## src/rtl/mul_pipe.sv

```systemverilog
// -----------------------------------------------------------------------------
// mul_pipe -- pipelined WIDTH x WIDTH multiplier with valid/ready handshakes.
//
// Each accepted operand pair produces an exact 2*WIDTH-bit product, either
// unsigned or two's-complement as selected by in_signed. The product is
// available STAGES advancing cycles after acceptance. A stalled output
// (out_valid high, out_ready low) freezes the whole pipeline.
//
// Ports
//   clk        in   1        single clock, rising edge
//   rst_n      in   1        synchronous active-low reset
//   in_valid   in   1        operand pair valid
//   in_ready   out  1        pair can be accepted this cycle
//   in_a       in   WIDTH    multiplicand
//   in_b       in   WIDTH    multiplier
//   in_signed  in   1        1 = two's-complement operands, 0 = unsigned
//   out_valid  out  1        result valid (registered)
//   out_ready  in   1        consumer takes the result this cycle
//   out_prod   out  2*WIDTH  full-width product (registered)
// -----------------------------------------------------------------------------
module mul_pipe #(
    parameter int WIDTH  = 16,
    parameter int STAGES = 4
) (
    input  logic               clk,
    input  logic               rst_n,
    input  logic               in_valid,
    output logic               in_ready,
    input  logic [WIDTH-1:0]   in_a,
    input  logic [WIDTH-1:0]   in_b,
    input  logic               in_signed,
    output logic               out_valid,
    input  logic               out_ready,
    output logic [2*WIDTH-1:0] out_prod
);

    localparam int PW = 2 * WIDTH;

    // Widen an operand to the product width, sign- or zero-extending.
    function automatic logic [PW-1:0] extend_operand(
        input logic [WIDTH-1:0] value,
        input logic             is_signed
    );
        logic [PW-1:0] ext;
        ext = {{WIDTH{is_signed & value[WIDTH-1]}}, value};
        return ext;
    endfunction

    logic              w_stall;
    logic              w_advance;
    logic              w_accept;
    logic [STAGES-1:0] r_valid;
    logic [PW-1:0]     w_ext_a;
    logic [PW-1:0]     w_ext_b;
    logic [PW-1:0]     w_pp_lo;
    logic [WIDTH-1:0]  w_pp_hi;
    logic [PW-1:0]     w_out_prod;

    // The last slot is the only one whose hand-off can be refused.
    assign w_stall   = r_valid[STAGES-1] & ~out_ready;
    assign w_advance = ~w_stall;
    assign w_accept  = in_valid & w_advance;

    assign in_ready  = w_advance;
    assign out_valid = r_valid[STAGES-1];
    assign out_prod  = w_out_prod;

    // Product of the extended operands taken modulo 2^PW is exact for both
    // modes because the true result always fits in PW bits. The multiply is
    // split on the multiplier: ext_a * b_low (full width) plus
    // ext_a * b_high shifted by WIDTH, of which only the low WIDTH bits
    // survive the shift, so a WIDTH x WIDTH multiply suffices there.
    assign w_ext_a = extend_operand(in_a, in_signed);
    assign w_ext_b = extend_operand(in_b, in_signed);
    assign w_pp_lo = w_ext_a * {{WIDTH{1'b0}}, w_ext_b[WIDTH-1:0]};
    assign w_pp_hi = w_ext_a[WIDTH-1:0] * w_ext_b[PW-1:WIDTH];

    // Valid bits: shift one slot per non-stalled cycle, bubble when no transfer.
    always_ff @(posedge clk) begin
        if (!rst_n) begin
            r_valid <= {STAGES{1'b0}};
        end else if (w_advance) begin
            r_valid[0] <= w_accept;
            for (int i = 1; i < STAGES; i++) begin
                r_valid[i] <= r_valid[i-1];
            end
        end else begin
            r_valid <= r_valid;
        end
    end

    // Data registers only load from a valid predecessor, so bubbles never
    // overwrite the last slot and out_prod keeps the last delivered result.
    if (STAGES == 1) begin : g_single
        logic [PW-1:0] r_prod;

        // Single slot: partial products are summed before the register.
        always_ff @(posedge clk) begin
            if (!rst_n) begin
                r_prod <= {PW{1'b0}};
            end else if (w_accept) begin
                r_prod <= w_pp_lo + {w_pp_hi, {WIDTH{1'b0}}};
            end else begin
                r_prod <= r_prod;
            end
        end

        assign w_out_prod = r_prod;
    end else begin : g_multi
        logic [PW-1:0]    r_pp_lo;
        logic [WIDTH-1:0] r_pp_hi;
        logic [PW-1:0]    r_prod [1:STAGES-1];

        // Slot 0 captures the two partial products of the accepted pair.
        always_ff @(posedge clk) begin
            if (!rst_n) begin
                r_pp_lo <= {PW{1'b0}};
                r_pp_hi <= {WIDTH{1'b0}};
            end else if (w_accept) begin
                r_pp_lo <= w_pp_lo;
                r_pp_hi <= w_pp_hi;
            end else begin
                r_pp_lo <= r_pp_lo;
                r_pp_hi <= r_pp_hi;
            end
        end

        // Slot 1 completes the product; later slots carry it unchanged.
        always_ff @(posedge clk) begin
            if (!rst_n) begin
                for (int i = 1; i < STAGES; i++) begin
                    r_prod[i] <= {PW{1'b0}};
                end
            end else if (w_advance) begin
                if (r_valid[0]) begin
                    r_prod[1] <= r_pp_lo + {r_pp_hi, {WIDTH{1'b0}}};
                end
                for (int i = 2; i < STAGES; i++) begin
                    if (r_valid[i-1]) begin
                        r_prod[i] <= r_prod[i-1];
                    end
                end
            end
        end

        assign w_out_prod = r_prod[STAGES-1];
    end

endmodule

```

## config.mk

```make
export PLATFORM = ihp-sg13g2
export DESIGN_NAME = mul_pipe
export DESIGN_NICKNAME = d
export VERILOG_FILES = /design/src/rtl/mul_pipe.sv
export SDC_FILE = /design/constraint.sdc
export NUM_CORES = 1
export LEC_CHECK = 0
export BUFFER_PORTS_ARGS = -buffer_cell sg13g2_buf_2
export CORE_ASPECT_RATIO = 0.9
export CORE_MARGIN = 30
export CORE_UTILIZATION = 39
export DETAILED_ROUTE_END_ITERATION = 7
export PLACE_DENSITY_LB_ADDON = 0.2
export SYNTH_ARGS = -nofsm -noshare
export SYNTH_HDL_FRONTEND = slang
export SYNTH_SLANG_ARGS = --single-unit
```

## constraint.sdc

```tcl
create_clock -name clk -period 5.09 [get_ports clk]
set_input_delay 0.7635 -clock clk [delete_from_list [all_inputs] [get_ports clk]]
set_output_delay 0.7635 -clock clk [all_outputs]
set_load 0.005 [all_outputs]
```

## ihp-sg13g2_excerpts/config.mk

```make
# From ihp-sg13g2/config.mk (excerpt)
# A value set with ?= is a default, which the design's own settings replace.
export DONT_USE_CELLS += \
sg13g2_lgcp_1 \
sg13g2_sighold \
sg13g2_slgcp_1 \
sg13g2_dfrbp_2
export IO_PLACER_V ?= Metal2
export IO_PLACER_H ?= Metal3
export CORE_MARGIN ?= 17.5
export PLACE_DENSITY ?= 0.65
export MIN_ROUTING_LAYER    ?= Metal2
export MAX_ROUTING_LAYER    ?= Metal5
```

## ihp-sg13g2_excerpts/tech.lef

```lef
# From ihp-sg13g2/lef/sg13g2_tech.lef (excerpt)
LAYER Metal1
  TYPE ROUTING ;
  DIRECTION HORIZONTAL ;
  PITCH 0.42 ;
  WIDTH 0.16 ;
END Metal1
LAYER Metal2
  TYPE ROUTING ;
  DIRECTION VERTICAL ;
  PITCH 0.48 ;
  WIDTH 0.20 ;
END Metal2
LAYER Metal3
  TYPE ROUTING ;
  DIRECTION HORIZONTAL ;
  PITCH 0.42 ;
  WIDTH 0.20 ;
END Metal3
LAYER Metal4
  TYPE ROUTING ;
  DIRECTION VERTICAL ;
  PITCH 0.48 ;
  WIDTH 0.20 ;
END Metal4
LAYER Metal5
  TYPE ROUTING ;
  DIRECTION HORIZONTAL ;
  PITCH 0.42 ;
  WIDTH 0.20 ;
END Metal5
# From ihp-sg13g2/lef/sg13g2_stdcell.lef (excerpt)
SITE CoreSite
  CLASS CORE ;
  SIZE 0.48 BY 3.78 ;
END CoreSite
```

## ihp-sg13g2_excerpts/setRC.tcl

```tcl
# From ihp-sg13g2/setRC.tcl (excerpt)
# kohm/um and pF/um, for estimates until the routed wires are extracted.
set_layer_rc -layer Metal2 -resistance 2.53519E-03 -capacitance 1.69121E-04
set_layer_rc -layer Metal3 -resistance 1.54329E-03 -capacitance 1.82832E-04
set_layer_rc -layer Metal4 -resistance 6.31424E-04 -capacitance 1.66454E-04
set_layer_rc -layer Metal5 -resistance 6.84051E-04 -capacitance 8.57431E-05
set_wire_rc -signal -resistance 2.07259E-03 -capacitance 1.73072E-04
set_wire_rc -clock -resistance 2.48603E-03 -capacitance 1.44812E-04
```

## ihp-sg13g2_excerpts/cells.lib

```liberty
/* Excerpt of the cell library that the flow read, with its values unchanged. Cells: for some kinds
   of gate, the type with the most instances after synthesis of run 1. It also covers part of the
   worst setup path after synthesis of run 1. Delay tables are given for some arcs of that path, cut
   to the rows and columns near its slews and loads. Where several tables fit an arc's edges, the
   slowest sets its delay; tables that set no delay on this path are left out. Other cells,
   attributes and tables are omitted. */
/* ihp-sg13g2/lib/sg13g2_stdcell_typ_1p20V_25C.lib */
library (sg13g2_stdcell_typ_1p20V_25C) {
  delay_model : table_lookup;
  capacitive_load_unit (1,pf);
  leakage_power_unit : "1pW";
  time_unit : "1ns";
  voltage_unit : "1V";
  nom_temperature : 25;
  nom_voltage : 1.2;
  operating_conditions (sg13g2_stdcell_typ_1p20V_25C) {
    process : 1;
    temperature : 25;
    voltage : 1.2;
  }
  lu_table_template (TIMING_DELAY_7x7ds1) {
    variable_1 : input_net_transition;
    variable_2 : total_output_net_capacitance;
  }
  cell (sg13g2_a21o_2) {
    area : 14.5152;
    pin (X) {
      direction : "output";
      function : "((A1*A2)+B1)";
      timing () {
        related_pin : "A2";
        timing_sense : positive_unate;
        timing_type : combinational;
        when : "!B1";
        cell_rise (TIMING_DELAY_7x7ds1) {
          index_1 ("0.0966, 0.174");
          index_2 ("0.001, 0.0468");
          values ( \
            "0.124156, 0.202096", \
            "0.149722, 0.229063" \
          );
        }
      }
    }
    pin (A1) {
      direction : "input";
      capacitance : 0.00289873;
    }
    pin (A2) {
      direction : "input";
      capacitance : 0.00289238;
    }
    pin (B1) {
      direction : "input";
      capacitance : 0.00274853;
    }
  }
  cell (sg13g2_a21oi_1) {
    area : 9.072;
    cell_leakage_power : 114.477;
    pin (Y) {
      direction : "output";
      function : "!((A1*A2)+B1)";
    }
    pin (A1) {
      direction : "input";
      capacitance : 0.00301392;
    }
    pin (A2) {
      direction : "input";
      capacitance : 0.00304949;
    }
    pin (B1) {
      direction : "input";
      capacitance : 0.00287829;
    }
  }
  cell (sg13g2_and2_1) {
    area : 9.072;
    pin (X) {
      direction : "output";
      function : "(A*B)";
      timing () {
        related_pin : "A";
        timing_sense : positive_unate;
        timing_type : combinational;
        cell_fall (TIMING_DELAY_7x7ds1) {
          index_1 ("0.0186, 0.0966, 0.174");
          index_2 ("0.001, 0.0234");
          values ( \
            "0.0563805, 0.112298", \
            "0.0899375, 0.147249", \
            "0.110853, 0.169767" \
          );
        }
      }
    }
    pin (A) {
      direction : "input";
      capacitance : 0.00254256;
    }
    pin (B) {
      direction : "input";
      capacitance : 0.00253612;
    }
  }
  cell (sg13g2_buf_1) {
    area : 7.2576;
    pin (X) {
      direction : "output";
      function : "A";
      timing () {
        related_pin : "A";
        timing_sense : positive_unate;
        timing_type : combinational;
        cell_fall (TIMING_DELAY_7x7ds1) {
          index_1 ("0.0186, 0.0966, 0.174");
          index_2 ("0.001, 0.0234");
          values ( \
            "0.0526983, 0.107891", \
            "0.0854813, 0.142136", \
            "0.105421, 0.163464" \
          );
        }
      }
    }
    pin (A) {
      direction : "input";
      capacitance : 0.00226339;
    }
  }
  cell (sg13g2_nand2_1) {
    area : 7.2576;
    cell_leakage_power : 81.2456;
    pin (Y) {
      direction : "output";
      function : "!(A*B)";
    }
    pin (A) {
      direction : "input";
      capacitance : 0.00288593;
    }
    pin (B) {
      direction : "input";
      capacitance : 0.00297812;
    }
  }
  cell (sg13g2_nor2_1) {
    area : 7.2576;
    cell_leakage_power : 82.9235;
    pin (Y) {
      direction : "output";
      function : "!(A+B)";
    }
    pin (A) {
      direction : "input";
      capacitance : 0.00304068;
    }
    pin (B) {
      direction : "input";
      capacitance : 0.00291906;
    }
  }
  cell (sg13g2_o21ai_1) {
    area : 9.072;
    cell_leakage_power : 126.64;
    pin (Y) {
      direction : "output";
      function : "!((A1+A2)*B1)";
      timing () {
        related_pin : "A2";
        timing_sense : negative_unate;
        timing_type : combinational;
        cell_rise (TIMING_DELAY_7x7ds1) {
          index_1 ("0.0186, 0.0966");
          index_2 ("0.001, 0.0234, 0.039");
          values ( \
            "0.0584838, 0.216364, 0.323736", \
            "0.0878974, 0.251992, 0.359716" \
          );
        }
      }
    }
    pin (A1) {
      direction : "input";
      capacitance : 0.00337155;
    }
    pin (A2) {
      direction : "input";
      capacitance : 0.0033406;
    }
    pin (B1) {
      direction : "input";
      capacitance : 0.00320963;
    }
  }
  cell (sg13g2_or3_1) {
    area : 12.7008;
    pin (X) {
      direction : "output";
      function : "(A+B+C)";
      timing () {
        related_pin : "C";
        timing_sense : positive_unate;
        timing_type : combinational;
        cell_fall (TIMING_DELAY_7x7ds1) {
          index_1 ("0.0186, 0.0966");
          index_2 ("0.001, 0.0234");
          values ( \
            "0.11264, 0.18736", \
            "0.141305, 0.216676" \
          );
        }
      }
    }
    pin (A) {
      direction : "input";
      capacitance : 0.00259423;
    }
    pin (B) {
      direction : "input";
      capacitance : 0.00252763;
    }
    pin (C) {
      direction : "input";
      capacitance : 0.00240308;
    }
  }
  cell (sg13g2_xnor2_1) {
    area : 14.5152;
    cell_leakage_power : 194.767;
    pin (Y) {
      direction : "output";
      function : "!(A^B)";
    }
    pin (A) {
      direction : "input";
      capacitance : 0.00562179;
    }
    pin (B) {
      direction : "input";
      capacitance : 0.00508831;
    }
  }
}
```

======== After elaboration in Yosys (flattened, before gate mapping) ========
Memories as Yosys holds them, arrays and structs flattened.
Index checks and enable logic that the tools add are counted.
storage, ports and cells
  flip-flop bits (word level) ............. 52
  memory bits (writable) .................. 96
  bits of input ports ..................... 37
  output and inout bits ................... 34
  logic and storage cells ................. 32
  memories ................................ 1
memories
  memory          words  bits a word  rd ports  clocked after memory_dff  write ports  RTL line  text
  g_multi.r_prod  3      32           3         0                         3            112       logic [PW-1:0] r_prod [1:STAGES-1];
cells by class
  add/subtract/negate cells ............... 1
  multipliers ............................. 2
  mux-type cells .......................... 16
  bitwise gates (word level) .............. 9
operator list
  cell                                            count
  32-bit 2-to-1 mux                               3
  32-bit adder                                    1
  17-bit by 17-bit multiplier with 32-bit output  1
  16-bit by 1-bit multiplier with 16-bit output   1
  1-bit 2-to-1 mux                                13
  1-bit bitwise AND                               4
  1-bit OR                                        3
  1-bit NOT                                       2

======== Depth between registers and ports, before layout ========
Gate-level depths: netlist of run 1.
  depth in word-level cells ............... 6
  mapped depth ............................ 35
  gate-level depth less buffers ........... 28

======== Least setup slack after synthesis of run 1 ========
OpenSTA, ideal clock, no wires.
  path type ............................... in2reg
  start point ............................. input in_b[7]
  end point ............................... register g_multi.r_pp_lo[30]
  library setup time ...................... 121 ps
  data arrival time ....................... 4240 ps
  data required time ...................... 4969 ps
  setup slack ............................. 730 ps
  stages .................................. 31
  path buffers ............................ 3
  cells stage by stage .................... buf_8 -> buf_16 -> nand2_1 -> and2_1 -> o21ai_1 -> xnor2_1 -> xnor2_1 -> xnor2_1 -> o21ai_1 -> or3_1 -> buf_1 -> and2_1 -> nor4_1 -> nor4_2 -> xor2_1 -> a21oi_2 -> a221oi_1 -> a21oi_1 -> o21ai_1 -> a21oi_2 -> o21ai_1 -> a21oi_2 -> o21ai_1 -> a21oi_2 -> o21ai_1 -> a21o_2 -> a21oi_2 -> o21ai_1 -> and4_1 -> o21ai_1 -> a21oi_2
between the ends
  word-level cells in the longest chain between the ends .. 1
RTL lines
  element                                         RTL line  text
  from (decl)                                     30        input logic [WIDTH-1:0] in_b,
  17-bit by 17-bit multiplier with 32-bit output  75        assign w_pp_lo = w_ext_a * {{WIDTH{1'b0}}, w_ext_b[WIDTH-1:0]};
  to (signal assigned)                            117       r_pp_lo <= {PW{1'b0}};
  to (signal assigned)                            120       r_pp_lo <= w_pp_lo;
  to (signal assigned)                            123       r_pp_lo <= r_pp_lo;
  to (decl)                                       110       logic [PW-1:0] r_pp_lo;
No other way between the ends.
A chain may end at the register's enable or synchronous reset.

======== Worst setup path in the final report of run 1 ========
  start point ............................. input in_a[1]
  end point ............................... register g_multi.r_pp_lo[30]
between the ends
  word-level cells in the longest chain between the ends .. 1
RTL lines
  element                                         RTL line  text
  from (decl)                                     29        input logic [WIDTH-1:0] in_a,
  17-bit by 17-bit multiplier with 32-bit output  75
No other way between the ends.

======== The excerpt's cells in the synthesized netlist of run 1 ========
cells by type
  library cell      count  area of all instances (µm²)
  nand2_1           478    3469.1
  xnor2_1           431    6256.1
  o21ai_1           351    3184.3
  nor2_1            215    1560.4
  a21oi_1           203    1841.6
  buf_1             193    1400.7
  and2_1            70     635.0
  or3_1             6      76.2
  a21o_2            1      14.5
  other types (33)  1170   18532.5
  all cells         3118   36970.4

======== Slew, load and delay along the worst setup path after synthesis of run 1 ========
OpenSTA, ideal clock, no wires.
launch
  path type ............................... in2reg
  input arrival ........................... 0.7635 ns
arc by arc
  library cell    arc      transitions   input transition (ns)  fanout  load capacitance (pF)  cell delay (ns)
  buf_8           A -> X   rise -> rise  0.0000                 4       0.0286                 0.0576
  buf_16          A -> X   rise -> rise  0.0268                 10      0.0346                 0.0666
  nand2_1         B -> Y   rise -> fall  0.0230                 3       0.0107                 0.0770
  and2_1          A -> X   fall -> fall  0.0722                 1       0.0033                 0.0852
  o21ai_1         A1 -> Y  fall -> rise  0.0232                 3       0.0112                 0.1404
  xnor2_1         B -> Y   rise -> rise  0.1492                 1       0.0051                 0.1275
  xnor2_1         B -> Y   rise -> rise  0.0925                 3       0.0130                 0.1493
  xnor2_1         B -> Y   rise -> rise  0.1428                 2       0.0091                 0.1406
  o21ai_1         A1 -> Y  rise -> fall  0.1213                 2       0.0080                 0.1119
  or3_1           C -> X   fall -> fall  0.0754                 1       0.0022                 0.1377
  buf_1           A -> X   fall -> fall  0.0324                 4       0.0141                 0.0909
  and2_1          A -> X   fall -> fall  0.0528                 1       0.0030                 0.0762
  [7 not listed]  -        -             -                      -       -                      -
  a21oi_2         A1 -> Y  rise -> fall  0.1230                 3       0.0096                 0.0918
  o21ai_1         A1 -> Y  fall -> rise  0.0642                 2       0.0090                 0.1405
  a21oi_2         A2 -> Y  rise -> fall  0.1267                 3       0.0094                 0.0962
  o21ai_1         A1 -> Y  fall -> rise  0.0634                 1       0.0062                 0.1199
  a21oi_2         A2 -> Y  rise -> fall  0.0998                 4       0.0149                 0.1020
  o21ai_1         A2 -> Y  fall -> rise  0.0691                 3       0.0079                 0.1271
  a21o_2          A2 -> X  rise -> rise  0.1185                 1       0.0062                 0.1402
  a21oi_2         A2 -> Y  rise -> fall  0.0329                 1       0.0032                 0.0505
  o21ai_1         A2 -> Y  fall -> rise  0.0350                 2       0.0057                 0.0981
  and4_1          C -> X   rise -> rise  0.0948                 1       0.0035                 0.1727
  o21ai_1         A2 -> Y  rise -> fall  0.0412                 1       0.0060                 0.0678
  a21oi_2         A2 -> Y  fall -> rise  0.0598                 1       0.0014                 0.0668
end of the path
  data arrival time ....................... 4.2396 ns
  data required time ...................... 4.9692 ns
  setup slack ............................. 0.7296 ns

==> impl_results.md, run 1 <==
* Run status: complete, but fails checks
* Violated checks: fanout limit
* Clock skew at 0.00404 ns
* # clock sinks at between 100 and 150
* Syn Area/Cell at 11.9 um^2
* Die Ht at 352 um
* Unrepaired setup endpoints after global routing: yes
* Routed length per instance at 21.9 um
* CP required at 5.25 ns
* FP Rows at 77
* Period utilization at 0.934
* Dpl cells at 3368
* Synthesized area at 37000 um^2
* First-pass GRT wire length at 120000 um
* CTS Buf Count at just under 50
* Fin cells at approximately 3400
* Peak Freq at between 0.2 and 0.25 GHz
* Register area at 7250 um^2
* Leak Pwr at 3530 nW
* Seq/Total Area, Yosys at 0.196
* Worst slew pin tran at 0.368 ns
* Slew margin rel. at 0.853
* Global placement routability congestion at 0.495
* Hold EP: g_multi.r_prod[0][59]
* R2R setup slack at ~1.6 ns
* Synth area leader: dfrbpq_1
* Max-fanout violation count at 1
* Setup TNS at 0 ns
* Die area at 135000 um^2
* Worst EP arrival at 4.91 ns
* Fin crit period at 4.75 ns
* Most used cell, CP: o21ai_1
* Fill cell count at 6107
* Worst path slowest cell: xnor2_1
* Synth unique cells at 42
* Reg2Reg Depth at 28
* Final setup viols at 0
* Die Wd at roughly 380 um
* Largest stage delay on the critical path at 0.20 ns
* Reg-to-reg critical path endpoint: g_multi.r_prod[0][63]
* Crit path max fanout at 8
* Multi-input gate area at between 20000 and 30000 um^2
* Largest net degree at the start of global routing at 17
* H-tree levels at 5
* Min Hold Slack at 0.276 ns
* Iter 0 DRT Violations at 858
* Commonest non-fill, non-tap cell in the layout: nand2_1
* Total GRT Usage at 0.0714
* # Max-Cap Violations at 0
* Core ar. at between 90000 and 100000 um^2
* Max Slew Vio Count at 0
* Area contributors post-synth: dfrbpq_1 (20%), xnor2_1 (17%), nand2_1 (9.4%)
* Synth Instances at 3118
* Flops & latches, synth at 148
* Critical path type: in2reg
* I/O pins at 71
* Worst-path clk slew at 0.02 ns
* Synth warn at 2
* Grt ovf at 0
* Drt pass-1 iters at 5
* CTS Root Cell: buf_16
* Origin of the critical flop-to-flop path: g_multi.r_pp_lo[16]
* Hold_sp: g_multi.r_prod[0][59]
* Final nets at approximately 3500
* CTS tree: built
* Vias in the first global route at about 20000
* Crit. End Element: flip-flop
* Peak VDD IR at 11.5 mV
* Post-DP HPWL at 64200 um
* Area growth syn-to-layout at 9.37%
* Cell Pwr Density at 229 nW/um^2
* Min-Delay Path Depth at 2
* Routed Antenna Nets at 0
* Yosys top cell area share at 0.196
* Via density at 5.74
* Initial Util at 0.392
* Clock buffer depth at 3
* TAP cells at 0
* Total Wirelength at 75500 um
* ANT cells at 0
* DRC at 0
* Share of layout cells above drive strength 1 at 0.0551
* Number of port buffers at 70
* Clock Latency Late Sink at 0.29 ns
* Antenna violations before repair at 0
* Most frequent cells in the layout: nand2_1 (478), xnor2_1 (431), o21ai_1 (351)
* Worst Setup Start Kind: input pin
* Hold Path Class: reg2reg
* Via count at 19800
* Hold Vio Cnt, Final at 0
## report_power, final
part	switching (mW)	internal [mW]	total [mW]
Clock	0.481	1.40	1.88
Combinational	3.15	2.45	5.60
Sequential	0.0399	1.74	1.78
Total	3.67	5.59	9.26
## kinds of logic (layout without fill, tap and decap cells)
logic type | after synthesis | after routing | share of synthesized area
AND/OR/NAND/NOR | 1170 | 1170 | 0.260
AO/OA/AOI/OAI | 742 | 742 | 0.197
XOR/XNOR | 577 | 577 | 0.227
buffers and inverters | 469 | 652 | 0.114
flip-flops | 148 | 148 | 0.196
multiplexers | 11 | 11 | 0.00540
other | 1 | 148 | 0.000196
## per-layer routing
layer | global-route usage | wire, um | up-vias
Metal1 | - | - | 10800
Metal2 | 0.155 | 36400 | 8733
Metal3 | 0.132 | 37800 | 288
Metal4 | 0 | 1310 | 0
Metal5 | 0 | 0 | -
## worst max path at each step
| stage | start | endpoint | slack, ns | cells after the start |
|---|---|---|---|---|
| after floorplan | in_b[7] | g_multi.r_pp_lo[30] | 0.73 | 31 |
| after global placement | in_a[9] | g_multi.r_pp_lo[31] | 0.03 | 31 |
| after detailed placement | in_a[1] | g_multi.r_pp_lo[30] | -0.05 | 32 |
| after CTS | in_a[1] | g_multi.r_pp_lo[30] | 0.25 | 32 |
| after global routing | in_a[10] | g_multi.r_pp_lo[31] | -0.03 | 31 |
| final | in_a[1] | g_multi.r_pp_lo[30] | 0.34 | 34 |
## cell usage after synthesis, drive strengths merged
| library cell | count |
|---|---|
| or2 | 48 |
| nand3b | 6 |
| mux2 | 11 |
| and3 | 10 |
| a221oi | 17 |
| or4 | 4 |
| nor2 | 215 |
| tiehi | 1 |
| a22oi | 91 |
| buf | 306 |
| dfrbpq | 148 |
| and2 | 70 |
| nor2b | 50 |
| nor3 | 39 |
| nand3 | 123 |
| nand2 | 483 |
| and4 | 4 |
| inv | 163 |
| a21o | 71 |
| nor4 | 7 |
| nand4 | 41 |
| xor2 | 146 |
| nand2b | 63 |
| or3 | 7 |
| a21oi | 212 |
| o21ai | 351 |
| xnor2 | 431 |
## area by class of cell
cell class,instances,share of cell area
timing repair buffer,428,0.0844
inverter,163,0.0221
sequential,148,0.179
multi-input combinational,2500,0.631
tie,148,0.0266
clock buffer,49,0.0550
clock inverter,12,0.00162
## state kept, by name, summed over array words and instances, names as in the netlist
signal / flops
g_multi.r_pp_lo: 32
r_valid: 4
g_multi.r_prod: 96
g_multi.r_pp_hi: 16
## what timing repair did
action / CTS / global route
hold buffers: 0 / 0
gates resized for setup: 0 / 7
setup buffers: 0 / 19
setup endpoints to repair: 0 / 4
## critical path: cells and delay by family
kind / cells / cell delay [ns]
AOI/OAI and AO/OA: 14 / 1.55
xor gates and xnor gates: 7 / 1.05
and+or+nand+nor: 5 / 0.65
buffers and inverters: 8 / 0.91
## through the flow
step	instance area, um^2	total power [mW]	util	setup slack, ns
6_report	40400	9.26	0.429	0.335
5_1_grt	40400	10.1	0.429	-0.0300
4_1_cts	40300	9.27	0.427	0.250
3_5_place_dp	38000	7.35	0.403	-0.0540
3_3_place_gp	38000	7.23	0.403	0.0342
2_1_floorplan	38000	6.30	-	0.730
Note: power is estimated with default switching activity, not from simulation.
==> run 2: changes to the inputs <==
--- a/config.mk
+++ b/config.mk
@@ -8,7 +8,7 @@
 export BUFFER_PORTS_ARGS = -buffer_cell sg13g2_buf_2
 export CORE_ASPECT_RATIO = 0.9
 export CORE_MARGIN = 30
-export CORE_UTILIZATION = 39
+export CORE_UTILIZATION = 40
 export DETAILED_ROUTE_END_ITERATION = 7
 export PLACE_DENSITY_LB_ADDON = 0.2
 export SYNTH_ARGS = -nofsm -noshare
==> constraint.sdc (replaced) <==
create_clock -name clk -period 5.09 [get_ports clk]
set_input_delay 1.018 -clock clk [delete_from_list [all_inputs] [get_ports clk]]
set_output_delay 1.018 -clock clk [all_outputs]
set_load 0.005 [all_outputs]
==> run 2 against run 1 <==
  * The run still ends with fanout limit unresolved
  * Wire length rose by 6.4%
  * Sequential cell count did not move
  * Sequential power barely moved
  * Non-clock buffer count rose by 304
  * Sequential share of layout area fell by 1.2 points
  * Global-route usage rose by 0.42 points
  * Via count rose by 6.5%
  * Clock skew rose by 0.0038 ns
  * Die area fell by 2.1%
==> impl_results.md, run 2 (same netlist as run 1, synthesis figures left out) <==
* Critical path type: in2reg
* Drt pass-1 iters at 4
* Fill cell count at 5822
* Crit path buffers/inverters at 6
* ANT cells at 0
* FP Rows at 76
* Final core utilization at 0.470
* Number of flip-flops in the largest register at 96
* Worst Setup Start Kind: input pin
* CTS tree: built
* Total Wirelength at around 80000 um
* CTS Hold Buffers Added at 0
* Min-Delay Path Depth at 2
* Peak Freq at 0.205 GHz
* # Max-Cap Violations at 0
* Max Slew Vio Count at 0
* Leak Pwr at 3240 nW
* Clock network fraction of total power at 0.188
* Routed length per instance at 21.4 um
* Levels on crit path at 33
* Clock buffer depth at 3
* Largest delay contributor family on the critical path: compound AO/OA/AOI/OAI gates
* Via count at 21100
* Max-fanout violation count at 1
* Dpl cells at 3624
* Clock skew at 0.00784 ns
* Logic pwr share at 0.635
* Area growth syn-to-layout at 17.0%
* Die Wd at 380 um
* Setup TNS at 0 ns
* Crit path max fanout at 8
* Cell Pwr Density at 232 nW/um^2
* CTS Buf Count at 49
* Vias in the first global route at 20600
* Worst-path clk slew at ~0.020 ns
* CP required at 5.25 ns
* Multi-input gate area at approximately 26000 um^2
* Worst EP arrival at 5.04 ns
* Peak VDD IR at 20.7 mV
* Worst path slowest cell: nand4_1
* Global placement routability congestion at just under 0.5
* Most used cell, CP: o21ai_1
* Violated checks: fanout limit
* Post-DP HPWL at 67100 um
* H-tree levels at 5
* Die area at 133000 um^2
* Fin crit period at 4.88 ns
* Slew margin rel. at 0.844
* Crit. End Element: flip-flop
* Hold Vio Cnt, Final at 0
* Most frequent cells in the layout: buf_1 (540), nand2_1 (472), xnor2_1 (431)
* Grt ovf at 0
* Hold Path Class: reg2reg
* Power share of the sequential group at 0.177
* Largest stage delay on the critical path at 0.20 ns
* Int Pwr at 6.11 mW
* I/O pins at 71
* Commonest non-fill, non-tap cell in the layout: buf_1
* Period utilization at 0.958
* Final setup viols at 0
* Die Ht at 348 um
* Share of layout cells above drive strength 1 at 0.0784
* Final Total Pwr at 10.1 mW
* Largest Register: g_multi.r_prod
* Sw Share at 0.392
* Net Sw Power at 3.95 mW
* Register area at 7250 um^2
* First-pass GRT wire length at 125000 um
* Total GRT Usage at 0.0755
* Iter 0 DRT Violations at 1013
* Core ar. at between 90000 and 100000 um^2
* # clock sinks at 148
* Reg2Reg Depth at 28
* Min Hold Slack at 0.278 ns
* Unrepaired setup endpoints after global routing: yes
* DRC at 0
* Routed Antenna Nets at 0
* Initial Util at 0.402
* Antenna violations before repair at 0
* Via density at about 5.6
* Fin cells at 3752
* Largest regs: g_multi.r_prod: 96 flops, g_multi.r_pp_lo: 32 flops, g_multi.r_pp_hi: 16 flops
* Run status: complete, but fails checks
* Worst slew pin tran at 0.392 ns
* Largest net degree at the start of global routing at 17
* TAP cells at 0
* CTS Root Cell: buf_16
* Number of port buffers at 70
* Clock Latency Late Sink at 0.28 ns
* Final nets at 3779
## run 2: repair_timing
item | 4_1_cts | 5_1_grt
setup buffers | 0 | 67
gates resized for setup | 0 | 79
setup endpoints to repair | 0 | 6
endpoints found under the hold margin | 0 | 0
## run 2: per-stage QoR
stage,setup WS (ns),instance area [um^2]
finish,0.212,43300
global route,-0.127,43300
CTS,0.106,42400
detailed placement,-0.198,40100
global placement,-0.106,40100
floorplan,0.475,38000
## run 2: worst register-to-register path: cells and delay by family, from the launching register on
family	cells	stage delay [ns]
simple gates	6	0.57
compound gates	21	2.41
flops	1	0.21
xor+xnor	1	0.13
## run 2: final timing paths
path,from,end,slack [ns]
worst min register to register,g_multi.r_prod[0][62],g_multi.r_prod[0][62],0.28
worst min-delay path,g_multi.r_prod[0][62],g_multi.r_prod[0][62],0.28
worst max-delay path,in_a[3],g_multi.r_pp_lo[29],0.21
worst max register to register,g_multi.r_pp_lo[16],g_multi.r_prod[0][63],1.66
## run 2: final cells by class
type                    instances  area share
tie cells                     148      0.0248
multi-input cells            2500       0.593
clock inverters                12     0.00151
clock buffers                  49      0.0514
repair buffers                732       0.141
flip-flops and latches        148       0.168
inverters                     163      0.0207
## run 2: metal layers
layer | wire, um | GRT usage | vias to the layer above
Metal5 | 9 | 0 | -
Metal4 | 2270 | 0.000759 | 2
Metal1 | - | - | 11400
Metal2 | 40000 | 0.170 | 9202
Metal3 | 38100 | 0.135 | 488
## run 2: power by group through the flow
stage	registers (mW)	logic, mW	clock network, mW
CTS	1.78	5.96	1.90
global route	1.79	7.15	1.96
finish	1.78	6.39	1.89
global placement	1.79	5.77	0
floorplan	1.78	4.52	0
detailed placement	1.79	5.94	0
==> run 3: changes to the inputs <==
--- a/config.mk
+++ b/config.mk
@@ -10,7 +10,7 @@
 export CORE_MARGIN = 30
 export CORE_UTILIZATION = 40
 export DETAILED_ROUTE_END_ITERATION = 7
-export PLACE_DENSITY_LB_ADDON = 0.2
+export PLACE_DENSITY_LB_ADDON = 0.25
 export SYNTH_ARGS = -nofsm -noshare
 export SYNTH_HDL_FRONTEND = slang
 export SYNTH_SLANG_ARGS = --single-unit
==> run 3 against run 2 <==
  * The flow still finishes with violations (fanout limit)
  * Total power fell by 1.3%
  * Wire length down 2.2%
  * Sequential cell count did not move
  * Register-to-register slack got worse by 0.11 ns
  * Combinational power fell by 2%
  * Setup slack got worse by 0.0094 ns
  * Clock-buffer cell count did not move
  * Worst hold slack hardly changed
  * Critical path depth decreased by 2
  * Clock power about the same
  * Final area is 0.16% higher
  * Non-clock buffer count fell by 29
==> impl_results.md, run 3 (same netlist as run 1, synthesis figures left out) <==
* DRC at 0
* Run status: complete, but fails checks
* Total GRT Usage at 0.0742
* Share of layout cells above drive strength 1 at 0.0854
* Hold_sp: g_multi.r_prod[0][59]
* Largest Register: g_multi.r_prod
* Global placement routability congestion at 0.485
* FP Rows at 76
* Cell Pwr Density at about 230 nW/um^2
* Post-route setup slack at approximately 0.20 ns
* Levels on crit path at 31
* Clock buffer depth at 3
* Min-Delay Path Depth at 2
* Worst Setup Start Kind: input pin
* Reg2Reg Depth at 28
* Via count at 21000
* Number of port buffers at 70
* Worst slew pin tran at 0.392 ns
* Largest stage delay on the critical path at ~0.22 ns
* Largest delay contributor family on the critical path: compound AO/OA/AOI/OAI gates
* # Max-Cap Violations at 0
* Core ar. at 92000 um^2
* Most frequent cells in the layout: buf_1 (505), nand2_1 (465), xnor2_1 (431)
* Max Slew Vio Count at 0
* Drt pass-1 iters at 5
* # clock sinks at 148
* Routed Antenna Nets at 0
* Leak Pwr at 3240 nW
* Crit path buffers/inverters at 5
* CTS Buf Count at 49
* Setup WS pre-CTS at -0.180 ns
* Via density at 5.63
* Crit. End Element: flip-flop
* Vias in the first global route at ~21000
* CTS Root Cell: buf_16
* Final nets at about 3800
* Clock skew at 0.00815 ns
* H-tree levels at 5
* Largest net degree at the start of global routing at 17
* Crit path max fanout at 5
* Reg-to-reg critical path endpoint: g_multi.r_prod[0][63]
* CP required at 5.24 ns
* First-pass GRT wire length at 123000 um
* Peak Freq at 0.205 GHz
* Commonest non-fill, non-tap cell in the layout: buf_1
* Peak VDD IR at ~12 mV
* Iter 0 DRT Violations at roughly 960
* Worst-path clk slew at 0.02 ns
* Grt ovf at 0
* Post-DP HPWL at 65800 um
* Die Wd at 380 um
* Max-fanout violation count at 1
* Worst setup startpoint: in_b[13]
* Area growth syn-to-layout at 17.2%
* Origin of the critical flop-to-flop path: g_multi.r_pp_hi[0]
* Clock Latency Late Sink at 0.29 ns
* Period utilization at 0.960
* Unrepaired setup endpoints after global routing: yes
* Critical path type: in2reg
* Final setup viols at 0
* Violated checks: fanout limit
* Worst path slowest cell: xor2_1
* Setup TNS at 0 ns
* Final core utilization at 0.471
* TAP cells at 0
* Hold EP: g_multi.r_prod[0][59]
* Total Wirelength at slightly below 80000 um
* Die Ht at approximately 350 um
* Worst EP arrival at 5.04 ns
* I/O pins at 71
* Slew margin rel. at 0.844
* Fin crit period at 4.89 ns
* Largest regs: g_multi.r_prod: 96 flops, g_multi.r_pp_lo: 32 flops, g_multi.r_pp_hi: 16 flops
* Number of flip-flops in the largest register at between 90 and 100
* Hold Path Class: reg2reg
* Initial Util at 0.402
* Antenna violations before repair at 0
* Die area at 133000 um^2
* CTS tree: built
* Hold Vio Cnt, Final at 0
* Routed length per instance at 21.1 um
* R2R setup slack at about 1.6 ns
* ANT cells at 0
==> run 3: report_power, final <==
group | total, mW | internal [mW] | switching [mW]
logic | 6.26 | 2.90 | 3.36
registers | 1.78 | 1.74 | 0.0394
clock network | 1.88 | 1.40 | 0.481
total | 9.92 | 6.04 | 3.88
==> run 3: per-stage QoR <==
stage	hold WS, ns	power (mW)	cell area, um^2	cells
2_1_floorplan	0.262	6.30	38000	3265
3_3_place_gp	0.273	7.63	39900	3602
3_5_place_dp	0.276	7.76	39900	3602
4_1_cts	0.281	9.66	42200	3663
5_1_grt	0.292	10.7	43300	3723
6_report	0.278	9.92	43300	3723
==> run 3: worst max-delay path by stage <==
stage / slack [ns] / to
finish: 0.20 / g_multi.r_pp_lo[31]
global route: -0.15 / g_multi.r_pp_lo[31]
CTS: 0.12 / g_multi.r_pp_lo[31]
detailed placement: -0.18 / g_multi.r_pp_lo[31]
global placement: -0.11 / g_multi.r_pp_lo[31]
floorplan: 0.48 / g_multi.r_pp_lo[30]
==> run 3: cell type report <==
type                            count  area (um^2)
Fill cell                        5777        48700
Multi-Input combinational cell   2500        25700
Sequential cell                   148         7250
Timing Repair Buffer              703         6110
Clock buffer                       49         2220
Tie cell                          148         1070
Inverter                          163          896
Clock inverter                     12         65.3
==> run 3: what timing repair did <==
item | in CTS | in global routing
resized for setup | 0 | 138
setup buffers | 0 | 61
endpoints found under the setup margin | 0 | 6
hold buffers | 0 | 0
==> run 3: worst register-to-register path, delay by kind of cell (launching register included) <==
family | cells | stage delay [ns]
compound gates | 21 | 2.50
xor+xnor | 1 | 0.14
flops | 1 | 0.22
simple gates | 6 | 0.59
==> run 3: routing by layer <==
metal	share of wire	vias to the layer above	routed length (um)	track usage
Metal1	-	11300	-	-
Metal2	0.50	9192	39300	0.167
Metal3	0.47	419	37200	0.132
Metal4	0.025	6	1940	0.000822
Metal5	0.0017	-	135	0
